**config.mk**
```make
export PLATFORM = asap7
export DESIGN_NAME = unified_mem_arbiter_flat
export DESIGN_NICKNAME = d
export VERILOG_FILES = /design/src/rtl/unified_mem_arbiter_if.sv /design/src/rtl/unified_mem_arbiter.sv /design/src/flat_wrapper.sv
export SDC_FILE = /design/constraint.sdc
export NUM_CORES = 1
export LEC_CHECK = 0
export BUFFER_PORTS_ARGS = -buffer_cell BUFx4_ASAP7_75t_R
export CAP_MARGIN = 30
export CORE_AREA = 1 1 8.1 8.3
export CORNER = TC
export CTS_CLUSTER_SIZE = 20
export DETAILED_ROUTE_END_ITERATION = 16
export DIE_AREA = 0 0 9.1 9.3
export PLACE_DENSITY = 0.84
export REMOVE_ABC_BUFFERS = 1
export SYNTH_ARGS = -nofsm -noshare
export SYNTH_HDL_FRONTEND = slang
export SYNTH_SLANG_ARGS = --single-unit
export TNS_END_PERCENT = 5
```
**constraint.sdc**
```tcl
# times in ps, capacitances in fF
create_clock -name clk -period 240 [get_ports clk]
set_clock_uncertainty 15 [all_clocks]
set_input_delay 12 -clock clk [delete_from_list [all_inputs] [get_ports clk]]
set_output_delay 12 -clock clk [all_outputs]
set_load 2 [all_outputs]
```
**src/rtl/unified_mem_arbiter_if.sv**
```systemverilog
// unified_mem_arbiter_if: fetch port, data port and memory macro bus of the unified memory arbiter.
interface unified_mem_arbiter_if #(
  parameter int ADDR_W = 8,
  parameter int DATA_W = 32
);
  logic              if_req_i;
  logic [ADDR_W-1:0] if_addr_i;
  logic              if_gnt_o;
  logic              if_rvalid_o;
  logic [DATA_W-1:0] if_rdata_o;
  logic              d_req_i;
  logic              d_we_i;
  logic [ADDR_W-1:0] d_addr_i;
  logic [DATA_W-1:0] d_wdata_i;
  logic              d_gnt_o;
  logic              d_rvalid_o;
  logic [DATA_W-1:0] d_rdata_o;
  logic              mem_en_o;
  logic              mem_we_o;
  logic [ADDR_W-1:0] mem_addr_o;
  logic [DATA_W-1:0] mem_wdata_o;
  logic [DATA_W-1:0] mem_rdata_i;
  modport slave (
    input  if_req_i, if_addr_i, d_req_i, d_we_i, d_addr_i, d_wdata_i, mem_rdata_i,
    output if_gnt_o, if_rvalid_o, if_rdata_o, d_gnt_o, d_rvalid_o, d_rdata_o,
           mem_en_o, mem_we_o, mem_addr_o, mem_wdata_o
  );
  modport master (
    output if_req_i, if_addr_i, d_req_i, d_we_i, d_addr_i, d_wdata_i, mem_rdata_i,
    input  if_gnt_o, if_rvalid_o, if_rdata_o, d_gnt_o, d_rvalid_o, d_rdata_o,
           mem_en_o, mem_we_o, mem_addr_o, mem_wdata_o
  );
endinterface

```
**src/rtl/unified_mem_arbiter.sv**
```systemverilog
// unified_mem_arbiter: data-priority arbiter for a single-ported memory with fetch anti-starvation and response routing.
module unified_mem_arbiter #(
  parameter int ADDR_W       = 8,
  parameter int DATA_W       = 32,
  parameter int STARVE_LIMIT = 2
) (
  input logic                  clk,
  input logic                  rst,
  unified_mem_arbiter_if.slave bus
);
  typedef enum logic [1:0] {NONE, RESP_IF, RESP_D} owner_t;
  owner_t            state, state_n;
  logic [2:0]        cnt, cnt_n;
  logic              if_gnt, d_gnt, if_resp, d_resp;
  logic [ADDR_W-1:0] addr_sel;
  always_comb begin
    if_gnt   = !rst && bus.if_req_i && (!bus.d_req_i || cnt == 3'(STARVE_LIMIT));
    d_gnt    = !rst && bus.d_req_i && !if_gnt;
    // only a contended cycle that fetch loses extends the streak
    cnt_n    = (bus.if_req_i && d_gnt) ? cnt + 3'd1 : 3'd0;
    state_n  = if_gnt ? RESP_IF : (d_gnt && !bus.d_we_i) ? RESP_D : NONE;
    addr_sel = d_gnt ? bus.d_addr_i : bus.if_addr_i;
    // a response still in flight when reset arrives is suppressed
    if_resp  = !rst && state == RESP_IF;
    d_resp   = !rst && state == RESP_D;
    bus.if_gnt_o    = if_gnt;
    bus.d_gnt_o     = d_gnt;
    bus.mem_en_o    = if_gnt || d_gnt;
    bus.mem_we_o    = d_gnt && bus.d_we_i;
    bus.mem_addr_o  = addr_sel;
    bus.mem_wdata_o = d_gnt ? bus.d_wdata_i : {DATA_W{1'b0}};
    bus.if_rvalid_o = if_resp;
    bus.if_rdata_o  = if_resp ? bus.mem_rdata_i : {DATA_W{1'b0}};
    bus.d_rvalid_o  = d_resp;
    bus.d_rdata_o   = d_resp ? bus.mem_rdata_i : {DATA_W{1'b0}};
  end
  always_ff @(posedge clk) begin
    if (rst) begin
      state <= NONE;
      cnt   <= 3'd0;
    end else begin
      state <= state_n;
      cnt   <= cnt_n;
    end
  end
endmodule

```
**src/flat_wrapper.sv**
```systemverilog
// flat-port wrapper written by rule: the top's interface ports become plain ports
module unified_mem_arbiter_flat 
#(
  parameter int ADDR_W       = 8,
  parameter int DATA_W       = 32,
  parameter int STARVE_LIMIT = 2
)
  (clk, rst, bus_if_req_i, bus_if_addr_i, bus_d_req_i, bus_d_we_i, bus_d_addr_i, bus_d_wdata_i, bus_mem_rdata_i, bus_if_gnt_o, bus_if_rvalid_o, bus_if_rdata_o, bus_d_gnt_o, bus_d_rvalid_o, bus_d_rdata_o, bus_mem_en_o, bus_mem_we_o, bus_mem_addr_o, bus_mem_wdata_o);
  unified_mem_arbiter_if #(.ADDR_W(ADDR_W), .DATA_W(DATA_W)) bus_i ();
  input logic clk;
  input logic rst;
  input wire logic [$bits(bus_i.if_req_i)-1:0] bus_if_req_i;
  input wire logic [$bits(bus_i.if_addr_i)-1:0] bus_if_addr_i;
  input wire logic [$bits(bus_i.d_req_i)-1:0] bus_d_req_i;
  input wire logic [$bits(bus_i.d_we_i)-1:0] bus_d_we_i;
  input wire logic [$bits(bus_i.d_addr_i)-1:0] bus_d_addr_i;
  input wire logic [$bits(bus_i.d_wdata_i)-1:0] bus_d_wdata_i;
  input wire logic [$bits(bus_i.mem_rdata_i)-1:0] bus_mem_rdata_i;
  output wire logic [$bits(bus_i.if_gnt_o)-1:0] bus_if_gnt_o;
  output wire logic [$bits(bus_i.if_rvalid_o)-1:0] bus_if_rvalid_o;
  output wire logic [$bits(bus_i.if_rdata_o)-1:0] bus_if_rdata_o;
  output wire logic [$bits(bus_i.d_gnt_o)-1:0] bus_d_gnt_o;
  output wire logic [$bits(bus_i.d_rvalid_o)-1:0] bus_d_rvalid_o;
  output wire logic [$bits(bus_i.d_rdata_o)-1:0] bus_d_rdata_o;
  output wire logic [$bits(bus_i.mem_en_o)-1:0] bus_mem_en_o;
  output wire logic [$bits(bus_i.mem_we_o)-1:0] bus_mem_we_o;
  output wire logic [$bits(bus_i.mem_addr_o)-1:0] bus_mem_addr_o;
  output wire logic [$bits(bus_i.mem_wdata_o)-1:0] bus_mem_wdata_o;
  assign bus_i.if_req_i = bus_if_req_i;
  assign bus_i.if_addr_i = bus_if_addr_i;
  assign bus_i.d_req_i = bus_d_req_i;
  assign bus_i.d_we_i = bus_d_we_i;
  assign bus_i.d_addr_i = bus_d_addr_i;
  assign bus_i.d_wdata_i = bus_d_wdata_i;
  assign bus_i.mem_rdata_i = bus_mem_rdata_i;
  assign bus_if_gnt_o = bus_i.if_gnt_o;
  assign bus_if_rvalid_o = bus_i.if_rvalid_o;
  assign bus_if_rdata_o = bus_i.if_rdata_o;
  assign bus_d_gnt_o = bus_i.d_gnt_o;
  assign bus_d_rvalid_o = bus_i.d_rvalid_o;
  assign bus_d_rdata_o = bus_i.d_rdata_o;
  assign bus_mem_en_o = bus_i.mem_en_o;
  assign bus_mem_we_o = bus_i.mem_we_o;
  assign bus_mem_addr_o = bus_i.mem_addr_o;
  assign bus_mem_wdata_o = bus_i.mem_wdata_o;
  unified_mem_arbiter #(.ADDR_W(ADDR_W), .DATA_W(DATA_W), .STARVE_LIMIT(STARVE_LIMIT)) u_core (.clk(clk), .rst(rst), .bus(bus_i));
endmodule
```
# After elaboration in Yosys (flattened, before gate mapping)
# Cells that the tools add are included.
# W data, S select, Z words.
[word_totals] register_bits=5 input_bits=85 out_inout_bits=110
[classes] add_sub_neg=1 n_eq_ne=3 mux=6 bitwise=1 reduce_logical=17
[op_table] operator="$mux W32" n=3
[op_table] operator="$logic_and A1 B1 Y1" n=9
[op_table] operator="$mux W8" n=1
[op_table] operator="$logic_not A1 Y1" n=4
[op_table] operator="$reduce_or A2 Y1" n=2
[op_table] operator="$add A3 B1 Y3 const B" n=1
[op_table] operator="$eq A3 B2 Y1 const B" n=1
[op_table] operator="$eq A2 B1 Y1 const B" n=1
[op_table] operator="$eq A2 B2 Y1 const B" n=1
[op_table] operator="$logic_or A1 B1 Y1" n=2
[op_table] operator="$mux W2" n=1
[op_table] operator="$mux W1" n=1
[op_table] operator="$not A1 Y1" n=1

# Longest topological paths before layout
# Gate-level depths: netlist of the first run.
[logic_depth] word_depth=8 ltp_mapped=6

# Least setup slack after synthesis of the first run
# Ideal clock, no wire load.
[synth_path] path_type="reg-to-output" start="reg u_core.cnt[1]" end="out bus_mem_addr_o[0]" t_arrival_ps=208.7 required_ps=213.0 setup_slack_ps=4.3 stages_incl_launch_ff=7 path_cell_list="DFFHQNx1 INVx2 AND4x2 BUFx6f NOR2x2 BUFx6f AO21x2"
[synth_via] elab_chain_cells=6
[synth_lines] item="start, declared" line_no="unified_mem_arbiter.sv:13" text="logic [2:0] cnt, cnt_n;"
[synth_lines] item="start signal, assigned" line_no="unified_mem_arbiter.sv:43" text="cnt <= cnt_n;"
[synth_lines] item="$eq A3 B2 Y1" line_no="unified_mem_arbiter.sv:17" text="if_gnt = !rst && bus.if_req_i && (!bus.d_req_i || cnt == 3'(STARVE_LIMIT));"
[synth_lines] item="$logic_or A1 B1 Y1" line_no="unified_mem_arbiter.sv:17"
[synth_lines] item="$logic_and A1 B1 Y1" line_no="unified_mem_arbiter.sv:17"
[synth_lines] item="$logic_not A1 Y1" line_no="unified_mem_arbiter.sv:18" text="d_gnt = !rst && bus.d_req_i && !if_gnt;"
[synth_lines] item="$logic_and A1 B1 Y1" line_no="unified_mem_arbiter.sv:18"
[synth_lines] item="$mux W8" line_no="unified_mem_arbiter.sv:22" text="addr_sel = d_gnt ? bus.d_addr_i : bus.if_addr_i;"
[synth_lines] item="end, declared" line_no="flat_wrapper.sv:27" text="output wire logic [$bits(bus_i.mem_addr_o)-1:0] bus_mem_addr_o;"
# Every way passes these cells.

# Worst setup path in the final report of the first run
[layout_path] start="reg u_core.cnt[1]" end="out bus_mem_wdata_o[26]"
[layout_via] elab_chain_cells=6
[layout_lines] item="$eq A3 B2 Y1" line_no="unified_mem_arbiter.sv:17"
[layout_lines] item="$logic_or A1 B1 Y1" line_no="unified_mem_arbiter.sv:17"
[layout_lines] item="$logic_and A1 B1 Y1" line_no="unified_mem_arbiter.sv:17"
[layout_lines] item="$logic_not A1 Y1" line_no="unified_mem_arbiter.sv:18"
[layout_lines] item="$logic_and A1 B1 Y1" line_no="unified_mem_arbiter.sv:18"
[layout_lines] item="$mux W32" line_no="unified_mem_arbiter.sv:31" text="bus.mem_wdata_o = d_gnt ? bus.d_wdata_i : {DATA_W{1'b0}};"
[layout_lines] item="end, declared" line_no="flat_wrapper.sv:28" text="output wire logic [$bits(bus_i.mem_wdata_o)-1:0] bus_mem_wdata_o;"
# Every way passes these cells.

==> results of run 1 <==
repair_timing:
action | in CTS | in global routing
setup buffers | 1 | 0
cloned | 1 | 0
hold endpoints to repair | 1 | 0
pin swaps | 0 | 1
hold buffers | 1 | 0
gates resized for setup | 4 | 11
setup endpoints to repair | 42 | 106
routing by layer:
metal | vias to the layer above | global-route usage (%) | share of wire [%] | wire length, µm
M1 | 873 | - | - | -
M2 | 1016 | 20.9 | 33 | 242
M3 | 231 | 16.6 | 35 | 263
M4 | 41 | 11.1 | 27 | 203
M5 | 0 | 3.00 | 4.6 | 34
M6 | 0 | 0 | 0 | 0
M7 | - | 0 | 0 | 0
per-stage QoR:
stage          worst slack, ps  setup TNS [ps]  hold slack, ps  area, µm²  std cells
4_1_cts                  -31.9           -1154            7.55       36.6        404
3_3_place_gp              5.39               0            32.1       36.0        397
3_5_place_dp              4.02               0            32.5       36.0        397
2_1_floorplan            -20.7            -754            8.35       13.8        143
6_report                 -32.0           -1128            7.25       37.0        404
5_1_grt                  -40.1           -1810            6.20       37.0        404
layout by cell type, fill, tap and decap left out:
cell type  count
NOR2x1         1
BUFx6f         5
NOR2x2         1
AND2x4         3
INVx1          6
OR3x1          1
AND3x1         6
AND4x2         1
BUFx4f         4
BUFx3          6
AO21x1         3
INVx2          1
DFFHQNx1       5
OA21x2        10
NAND2x2        1
OA211x2        3
BUFx4        187
BUFx10         2
AO21x2         5
BUFx2          5
OAI21x1        1
AND2x2        95
sequential cells by signal (all words and copies together), names as in the netlist:
register and count:
u_core.state 2, u_core.cnt 3
cell usage after synthesis:
cell / instances / share of area, %
AND2x2: 97 / 56
OA21x2: 10 / 6.8
AND3x1: 6 / 3.5
BUFx2: 6 / 2.9
BUFx6f: 6 / 5.8
INVx1: 6 / 1.7
AO21x2: 5 / 3.4
DFFHQNx1: 5 / 9.7
AO21x1: 3 / 1.7
OA211x2: 3 / 2.3
AND2x4: 1 / 0.97
AND4x2: 1 / 0.77
INVx2: 1 / 0.39
NAND2x2: 1 / 0.97
NOR2x1: 1 / 0.58
NOR2x2: 1 / 0.97
OAI21x1: 1 / 0.77
OR3x1: 1 / 0.58
area by class of cell:
| type | instances | area (µm²) |
|---|---|---|
| Tap cell | 52 | 1.52 |
| Sequential cell | 5 | 1.46 |
| Timing Repair Buffer | 205 | 21.3 |
| Clock buffer | 4 | 0.292 |
| Multi-Input combinational cell | 131 | 12.1 |
| Fill cell | 307 | 12.7 |
| Inverter | 7 | 0.321 |
power by group through the flow:
stage	Combinational [W]	Sequential, W	Clock, W
finish	0.000111	0.0000259	0.0000266
global route	0.000115	0.0000259	0.0000286
CTS	0.000110	0.0000259	0.0000266
detailed placement	0.000108	0.0000266	0
global placement	0.000108	0.0000265	0
floorplan	0.0000363	0.0000268	0
cells by family (layout without fill, tap and decap cells):
group / count (synthesis) / after routing
compound gates: 22 / 22
buf+inv: 19 / 216
flops: 5 / 5
simple gates: 109 / 109
path summary, 6_finish.rpt:
kind	slack, ps	depth (start not counted)	end	startpoint
setup / recovery	-32	6	bus_mem_wdata_o[26]	u_core.cnt[1]
hold / removal	7	2	u_core.state[0]	bus_if_req_i
setup reg to reg	38	5	u_core.state[1]	u_core.cnt[1]
hold reg to reg	70	3	u_core.cnt[2]	u_core.cnt[2]
==> run metrics, run 1 <==
die area 84.6 µm²; port buffer count about 190; CP max-delay cell DFFHQNx1; Die X 9.10 µm; diode count 0; crit-path max FO 12; drt total wl 744 µm; Clock Latency Late Sink 35 ps; PwrDens 4410 nW/µm²; row count 26; Combinational Power Share 67.8%; Max-cap violations 0; Reg clk slew, reported paths ~12 ps; largest family of logic cells by synthesized area simple AND/OR/NAND/NOR gates; Worst Tran Pin Value 54.1 ps; worst path cell trace INVx2 -> AND4x2 -> NOR2x2 -> BUFx3 -> AND2x2 -> BUFx4; Clock Power Share 16.3%; sequential share of the synthesized area 9.66%; Layout area overhead 145%; Final Hold Violating Endpoints 0; CP top delay family simple AND/OR/NAND/NOR gates; Critical Path RT 213 ps; clock buffer depth 2; DRC Markers 0; CORE AREA 49.7 µm²; worst path bufs/invs 3; 1st-pass router iterations 2; H-Tree Depth 1; RSZ-0062 raised after global routing true; power share of the sequential group between 15 and 20%; CTS sink cnt 5; GPL Wtd Cong 0.595; fin util 74.5%; Synth Register Bits 5; Starting Density between 30% and 40%; yosys warns 1; I/O Pins 195; XOR/XNOR Fraction of Synth Area 0%; largest net degree at the start of global routing 34; setup ws final -32.0 ps; post-synthesis adder-cell area fraction 0%; fmax 3680 MHz; CTS buffer count 3; final setup fails 42; Slew headroom 83.1%; routed length per instance 1.84 µm; Distinct cells, synth 18; minimum clock period 272 ps; worst min path class primary input to register; Syn Area/Cell slightly below 0.1 µm²; first-pass GRT wire length between 1000 and 1500 µm; Detailed Place HPWL roughly 670 µm; simple-gate share of the synthesized area 64.5%; Critical Path Sink Type output pin; Final Slew Violations 0; NetSw approximately 0.000046 W; GRT overflow 0; root buf cell BUFx2; status finished, violations left; Synth Cell Area between 15 and 20 µm²; Die Ht 9.30 µm; nets ~440; critical path class register to output pin; share of cells above drive strength 1 93.5%; Int Power 0.000117 W; cell leakage power 52.3 nW; CTS tree built; Post-DRT Antenna Nets 0; Worst VDD drop between 1.5 and 2 mV; Net Sw Frac 28.4%; vias in the first global route 2115; critical path launch point type register; Via Count about 2200; violated checks setup timing; slowest stage delay, CP ~56 ps; Synth Instances 155; DR iter-0 viols 23; Power Total 0.000163 W; crit share post-route 113%; DR vias/cell 5.35; Worst EP arrival 245 ps; GRT Overall Usage 10.3%; complex-gate fraction of the synthesized area 15.0%
Power figures use the tool's default switching activity.
==> run 2: changes to the inputs <==
--- a/config.mk
+++ b/config.mk
@@ -14,6 +14,7 @@
 export DIE_AREA = 0 0 9.1 9.3
 export PLACE_DENSITY = 0.84
 export REMOVE_ABC_BUFFERS = 1
+export SLEW_MARGIN = 20
 export SYNTH_ARGS = -nofsm -noshare
 export SYNTH_HDL_FRONTEND = slang
 export SYNTH_SLANG_ARGS = --single-unit
==> constraint.sdc (replaced) <==
# times in ps, capacitances in fF
create_clock -name clk -period 240 [get_ports clk]
set_clock_uncertainty 15 [all_clocks]
set_input_delay 48 -clock clk [delete_from_list [all_inputs] [get_ports clk]]
set_output_delay 48 -clock clk [all_outputs]
set_load 2 [all_outputs]
==> run 2 against run 1 <==
Effect of this change: the flow still finishes with violations (setup timing); count of clock-buffer cells in the layout stayed put; global-route usage barely moved; combinational power about the same; clock power about the same; utilization rose by 1.1 points; worst hold slack better by 22 ps; sequential cell count unchanged; largest power group unchanged.
==> run metrics, run 2 (same netlist as run 1, synthesis figures left out) <==
status finished, violations left; violated checks setup timing; Largest register FFs 3 (unchanged); fmax 3260 MHz (-11%); min-delay src bus_d_we_i; M4 wire len 206 µm (+1.5%); hold depth 3 (+1); Starting Density 30.4% (unchanged); final setup fails 109 (+160%); final setup TNS -4749 ps (-3621 ps); Filler cells 260 (-15%); Critical Path RT 177 ps (-36 ps); Worst Tran Pin Value 33.8 ps (-20.3 ps); Final Slew Violations 0 (unchanged); DRC Markers 0 (unchanged); Via Count 2149 (-0.56%); largest registers u_core.cnt: 3 flops, u_core.state: 2 flops; routed length per instance 1.83 µm (-0.76%); GRT overflow 0 (unchanged); fin util 75.6% (+1.1 points); CTS tree built; Die Ht 9.30 µm (unchanged); Worst VDD drop 1.50 mV (-2.1%); 1st-pass router iterations 3 (+1); DR vias/cell 5.29 (-1.0%); vias in the first global route 2106 (-0.43%); RSZ-0062 raised after global routing true; largest net degree at the start of global routing 34 (unchanged); most frequent cells in the layout BUFx4 (182), AND2x2 (94), OA21x2 (10), BUFx6f (10), BUFx3 (7); first-pass GRT wire length 1080 µm (-0.65%); R2R cell count 5 (unchanged); combined area of the multi-input logic cells 12.2 µm² (+0.48%); Worst Hold Path EP u_core.state[1]; Die X 9.10 µm (unchanged); setup slack, reg-to-reg 43 ps (+5 ps); I/O Pins 195 (unchanged); worst min path class primary input to register; Worst EP arrival 244 ps (about the same); share of cells above drive strength 1 93.8% (+0.32 points); WL M2 241 µm (-0.41%); crit share post-route 128% (+14 points); DR iter-0 viols 29 (+26%); Detailed Place HPWL 668 µm (-0.45%); CP max-delay cell DFFHQNx1; clock buffer depth 2 (unchanged); setup ws final -66.8 ps (-34.8 ps); PwrDens 4420 nW/µm² (+0.24%); worst r2r src u_core.cnt[1]; worst path cell trace INVx2 -> AND4x2 -> NOR2x2 -> BUFx3 -> AND2x2 -> BUFx4; nets 440 (+0.46%); Slew headroom 89.4% (+6.3 points); CTS buffer count 3 (unchanged); RR Endpoint u_core.state[1]; commonest non-fill, non-tap cell in the layout BUFx4; die area 84.6 µm² (unchanged); CORE AREA 49.7 µm² (unchanged); GRT Overall Usage 10.3% (-0.019 points); drt total wl 742 µm (-0.27%); row count 26 (unchanged); H-Tree Depth 1 (unchanged); minimum clock period 307 ps (+34.8 ps); cell leakage power 53.5 nW (+2.1%); Post-DRT Antenna Nets 0 (unchanged); diode count 0 (unchanged); Max-cap violations 0 (unchanged); Critical Path Sink Type output pin; FF/Latch Area 1.46 µm² (unchanged); critical path launch point type register; Layout area overhead 149%; GPL Wtd Cong 0.605 (+1.7%); dpl ws -42.2 ps (-46.3 ps); Reg clk slew, reported paths 12 ps (about the same); M3 routed WL 262 µm (-0.38%); root buf cell BUFx2; slowest stage delay, CP 56 ps (about the same); critical path class register to output pin; largest register by flop count u_core.cnt; port buffer count 194 (unchanged); Clock Latency Late Sink 35 ps (about the same); crit-path max FO 8 (-4); CTS sink cnt 5 (unchanged); Final Hold Violating Endpoints 0 (unchanged)
## run 2: cell count changes in the layout (fill, tap and decap cells not counted), sizes merged
cell  delta
BUF      +2
## run 2: power by group
group | leakage (nW) | switching [W] | internal [W]
sequential | 1.11 | 0.000000359 | 0.0000256
clock | 0.273 | 0.0000102 | 0.0000167
combinational | 52.1 | 0.0000366 | 0.0000766
total | 53.5 | 0.0000472 | 0.000119
## run 2: worst max path at each step
| stage | start | to | cells past startpoint |
|---|---|---|---|
| finish | u_core.cnt[1] | bus_mem_wdata_o[2] | 6 |
| global route | u_core.cnt[1] | bus_mem_wdata_o[2] | 6 |
| CTS | u_core.cnt[1] | bus_mem_wdata_o[2] | 6 |
| detailed placement | rst | bus_mem_addr_o[3] | 7 |
| global placement | rst | bus_mem_addr_o[3] | 7 |
| floorplan | u_core.cnt[1] | bus_mem_addr_o[0] | 4 |
## run 2: per-layer routing
| layer | vias to the layer above | part of all wire, % | global-route usage [%] |
|---|---|---|---|
| M7 | - | 0 | 0 |
| M6 | 0 | 0 | 0 |
| M5 | 0 | 4.3 | 3.15 |
| M4 | 39 | 28 | 12.0 |
| M3 | 235 | 35 | 16.8 |
| M2 | 998 | 32 | 19.6 |
| M1 | 877 | - | - |
## run 2: per-stage QoR
step	area (µm²)	cells	total power [W]	hold WS, ps
final	37.5	406	0.000166	29.2
after global routing	37.5	406	0.000172	28.5
after CTS	37.0	406	0.000165	28.8
after detailed placement	36.4	400	0.000137	68.5
after global placement	36.4	400	0.000136	68.1
after floorplan	13.8	143	0.0000631	44.3
## run 2: timing repair
| action | 4_1_cts | 5_1_grt |
|---|---|---|
| setup endpoints to repair | 109 | 109 |
| gates resized for setup | 10 | 15 |
| cloned | 1 | 0 |
| endpoints found under the hold margin | 0 | 0 |
| hold buffers | 0 | 0 |
| pin swaps | 1 | 3 |
| setup buffers | 1 | 0 |
## run 2: layout make-up
type / count / area share [%]
Inverter: 7 / 0.894
Sequential cell: 5 / 3.89
Multi-Input combinational cell: 131 / 32.4
Clock buffer: 4 / 0.777
Tap cell: 52 / 4.04
Timing Repair Buffer: 207 / 58.0
## run 2: critical path: cells and delay by family (launching register included)
| kind | cells | cell delay [ps] |
|---|---|---|
| AND/OR/NAND/NOR | 3 | 82 |
| buffers and inverters | 3 | 69 |
| flip-flops | 1 | 56 |
==> run 3: changes to the inputs <==
--- a/config.mk
+++ b/config.mk
@@ -5,14 +5,16 @@
 export SDC_FILE = /design/constraint.sdc
 export NUM_CORES = 1
 export LEC_CHECK = 0
+export ABC_AREA = 1
 export BUFFER_PORTS_ARGS = -buffer_cell BUFx4_ASAP7_75t_R
 export CAP_MARGIN = 30
-export CORE_AREA = 1 1 8.1 8.3
+export CORE_AREA = 1 1 8.3 8.5
 export CORNER = TC
 export CTS_CLUSTER_SIZE = 20
 export DETAILED_ROUTE_END_ITERATION = 16
-export DIE_AREA = 0 0 9.1 9.3
-export PLACE_DENSITY = 0.84
+export DIE_AREA = 0 0 9.3 9.5
+export GPL_ROUTABILITY_DRIVEN = 0
+export PLACE_DENSITY = 0.82
 export REMOVE_ABC_BUFFERS = 1
 export SLEW_MARGIN = 20
 export SYNTH_ARGS = -nofsm -noshare
==> run 3 against run 2 <==
Effect of this change: worst hold slack improved by 0.60 ps; setup slack got worse by 0.89 ps; clock power about the same; via count increased by 2.0%; sequential power about the same; cell area increased by 3.3%; register-to-register slack got worse by 4 ps; die area increased by 4.4%; synthesized area increased by 4.0%; the run still ends with setup timing unresolved; largest cell class unchanged; fmax decreased by 0.29%; critical endpoint is now bus_mem_addr_o[1]; sequential cell count unchanged; count of clock-buffer cells in the layout unchanged.
==> run metrics, run 3 <==
setup slack, reg-to-reg 39 ps (-4 ps); worst path cell trace INVx1 -> NAND2x1 -> OAI21x1 -> AOI21x1 -> BUFx6f -> NAND2x1 -> NAND2x1 -> BUFx4; share of cells above drive strength 1 86.7% (-7.1 points); CTS buffer count 3 (unchanged); Post-DRT Antenna Nets 0 (unchanged); DRC Markers 0 (unchanged); port buffer count 194 (unchanged); CP max-delay cell DFFHQNx1; DP Area 37.9 µm² (+4.2%); XOR/XNOR Fraction of Synth Area 2.04% (+2.0 points); simple-gate share of the synthesized area 70.5% (+6.0 points); Starting Density 29.7% (-0.65 points); M3 routed WL 304 µm (+16%); Worst EP arrival 245 ps (about the same); Detailed Place HPWL 686 µm (+2.6%); die area 88.4 µm² (+4.4%); CORE AREA 52.8 µm² (+6.2%); violated checks setup timing; clock buffer depth 2 (unchanged); Synth top area share 55.2% (-1.0 points); Worst Tran Pin Value 38.6 ps (+4.81 ps); Syn Area/Cell 0.0957 µm² (-1.7%); largest net degree at the start of global routing 25 (-26%); Synth Cell Area 15.7 µm² (+4.0%); drt total wl 754 µm (+1.6%); Clock Power Share 15.9% (-0.3 points); top cells by area, synth AND2x2 (55%), NAND2x1 (10%), DFFHQNx1 (9.3%); Synth Flop Type DFFHQNx1; Distinct cells, synth 16 (-2); Via Count 2191 (+2.0%); I/O Pins 195 (unchanged); commonest non-fill, non-tap cell in the layout BUFx4; GRT overflow 0 (unchanged); nets 455 (+3.4%); Layout area overhead 147%; Hold Slack 29.8 ps (+0.599 ps); Combinational Power Share 68.6% (+0.4 points); cell leakage power 54.3 nW (+1.6%); M4 wire len 126 µm (-39%); Async S/R FF share, synth 0% (unchanged); most frequent cells in the layout BUFx4 (178), AND2x2 (95), NAND2x1 (18); fmax 3250 MHz (-0.29%); Post-synth top cells AND2x2 (99), NAND2x1 (18), OAI21x1 (9); Largest register FFs 3 (unchanged); Slew headroom 87.9% (-1.5 points); status finished, violations left; Worst VDD drop 1.23 mV (-18%); Synth Register Bits 5 (unchanged); crit-path max FO 24 (+16); worst r2r src u_core.cnt[1]; worst min path class primary input to register; Final Slew Violations 0 (unchanged); Filler cells 318 (+22%); stages on the worst setup path 8 (+2); Final Hold Violating Endpoints 0 (unchanged); R2R cell count 6 (+1); Post-CTS Setup Repair Bufs 0 (-1); Synth Instances 164 (+5.8%); H-Tree Depth 1 (unchanged); CP top delay family buffers and inverters; complex-gate fraction of the synthesized area 8.92% (-6.1 points); minimum clock period 308 ps (+0.891 ps); root buf cell BUFx2; slowest stage delay, CP 54 ps (-2 ps); GRT Overall Usage 10.1% (-0.17 points); Die Ht 9.50 µm (+2.2%); largest family of logic cells by synthesized area simple AND/OR/NAND/NOR gates; worst path bufs/invs 3 (unchanged); RR Endpoint u_core.state[1]; largest area contributor in the netlist AND2x2; largest register by flop count u_core.cnt; CP Launch Point u_core.cnt[1]; Max-cap violations 0 (unchanged); vias in the first global route 2208 (+4.8%); Int Power 0.000116 W (-2.3%); CTS sink cnt 5 (unchanged); critical path launch point type register; CTS tree built; Net Sw Frac 30.6% (+2.2 points); DR iter-0 viols 13 (-55%); Critical Path RT 177 ps (about the same); Critical Path Sink Type output pin; dpl ws -49.4 ps (-7.19 ps); row count 27 (+3.8%); diode count 0 (unchanged); largest registers u_core.cnt: 3 flops, u_core.state: 2 flops; routed length per instance 1.78 µm (-2.5%); crit path capture bus_mem_addr_o[1]; NetSw 0.0000511 W (+8.3%); FF/Latch Area 1.46 µm² (unchanged); 1st-pass router iterations 3 (unchanged); Reg clk slew, reported paths 12 ps (about the same); Clock Latency Late Sink 36 ps (about the same); post-route design area 38.8 µm² (+3.3%); yosys warns 1 (unchanged); power share of the sequential group 15.5% (about the same); Die X 9.30 µm (+2.2%); most frequent CP cell NAND2x1; PwrDens 4310 nW/µm² (-2.6%); critical path class register to output pin; DR vias/cell 5.18 (-2.1%); setup ws final -67.7 ps (-0.891 ps); post-synthesis adder-cell area fraction 0% (unchanged); sequential share of the synthesized area 9.29% (-0.37 points); most frequent cell after synthesis AND2x2; crit share post-route 128% (+0.37 points); combined area of the multi-input logic cells 13.0 µm² (+6.9%); final setup fails 110 (+0.92%); first-pass GRT wire length 1130 µm (+5.3%); RSZ-0062 raised after global routing true; WL M2 224 µm (-7.1%)
-- run 3: changes by cell type in the layout (fill, tap and decap cells not counted), moves of 3 or more --
cell     delta
AO21x2      -5
BUFx3       +7
BUFx4       -4
OA21x2     -10
NAND2x1    +18
BUFx4f      +7
AOI21x1     +3
OAI21x1     +8
AO21x1      -3
OA211x2     -3
-- run 3: per-layer routing --
layer	part of all wire, %	track usage (%)
M7	0	0
M6	0	0
M5	13	7.06
M4	17	7.72
M3	40	18.1
M2	30	17.6
-- run 3: cell families after synthesis --
logic type | Yosys count
xor+xnor | 2
flops | 5
simple gates | 125
buf+inv | 20
compound gates | 12
-- run 3: what timing repair did --
| item | in CTS | in global routing |
|---|---|---|
| endpoints found under the setup margin | 110 | 110 |
| pin swaps | 9 | 3 |
| resized for setup | 15 | 8 |
| endpoints found under the hold margin | 0 | 0 |
| hold buffers | 0 | 0 |
-- run 3: stage by stage --
| step | utilization, % | TNS (ps) | power [W] | cells |
|---|---|---|---|---|
| after floorplan | - | -6361 | 0.0000642 | 152 |
| after global placement | 71.9 | -3220 | 0.000139 | 419 |
| after detailed placement | 71.9 | -3320 | 0.000140 | 419 |
| after CTS | 72.9 | -4753 | 0.000167 | 423 |
| after global routing | 73.5 | -5826 | 0.000173 | 423 |
| final | 73.5 | -4786 | 0.000167 | 423 |
-- run 3: power by group through the flow --
stage               combinational, W  clock (W)  sequential [W]
floorplan                  0.0000374          0       0.0000268
global placement            0.000112          0       0.0000265
detailed placement          0.000113          0       0.0000265
CTS                         0.000114  0.0000268       0.0000259
global route                0.000119  0.0000285       0.0000259
finish                      0.000115  0.0000266       0.0000259
-- run 3: layout make-up --
cell class                      instances  share of cell area [%]
Tap cell                               54                    4.06
Timing Repair Buffer                  213                    56.9
Multi-Input combinational cell        139                    33.6
Clock buffer                            4                   0.752
Sequential cell                         5                    3.76
Inverter                                8                   0.940
-- run 3: worst min-delay path by stage --
stage / from / endpoint / slack, ps / depth (start not counted)
after floorplan: bus_d_req_i / u_core.state[0] / 30 / 1
after global placement: u_core.cnt[0] / u_core.cnt[0] / 66 / 2
after detailed placement: u_core.cnt[0] / u_core.cnt[0] / 67 / 2
after CTS: bus_d_we_i / u_core.state[1] / 30 / 3
after global routing: bus_d_we_i / u_core.state[1] / 29 / 3
final: bus_d_we_i / u_core.state[1] / 30 / 3
-- run 3: worst register-to-register path: stages, from the launching register on --
cell and delay [ps]:
DFFHQNx1 54, INVx1 16, NAND2x1 14, OAI21x1 15
AOI21x1 24, BUFx3 30, AND2x2 22
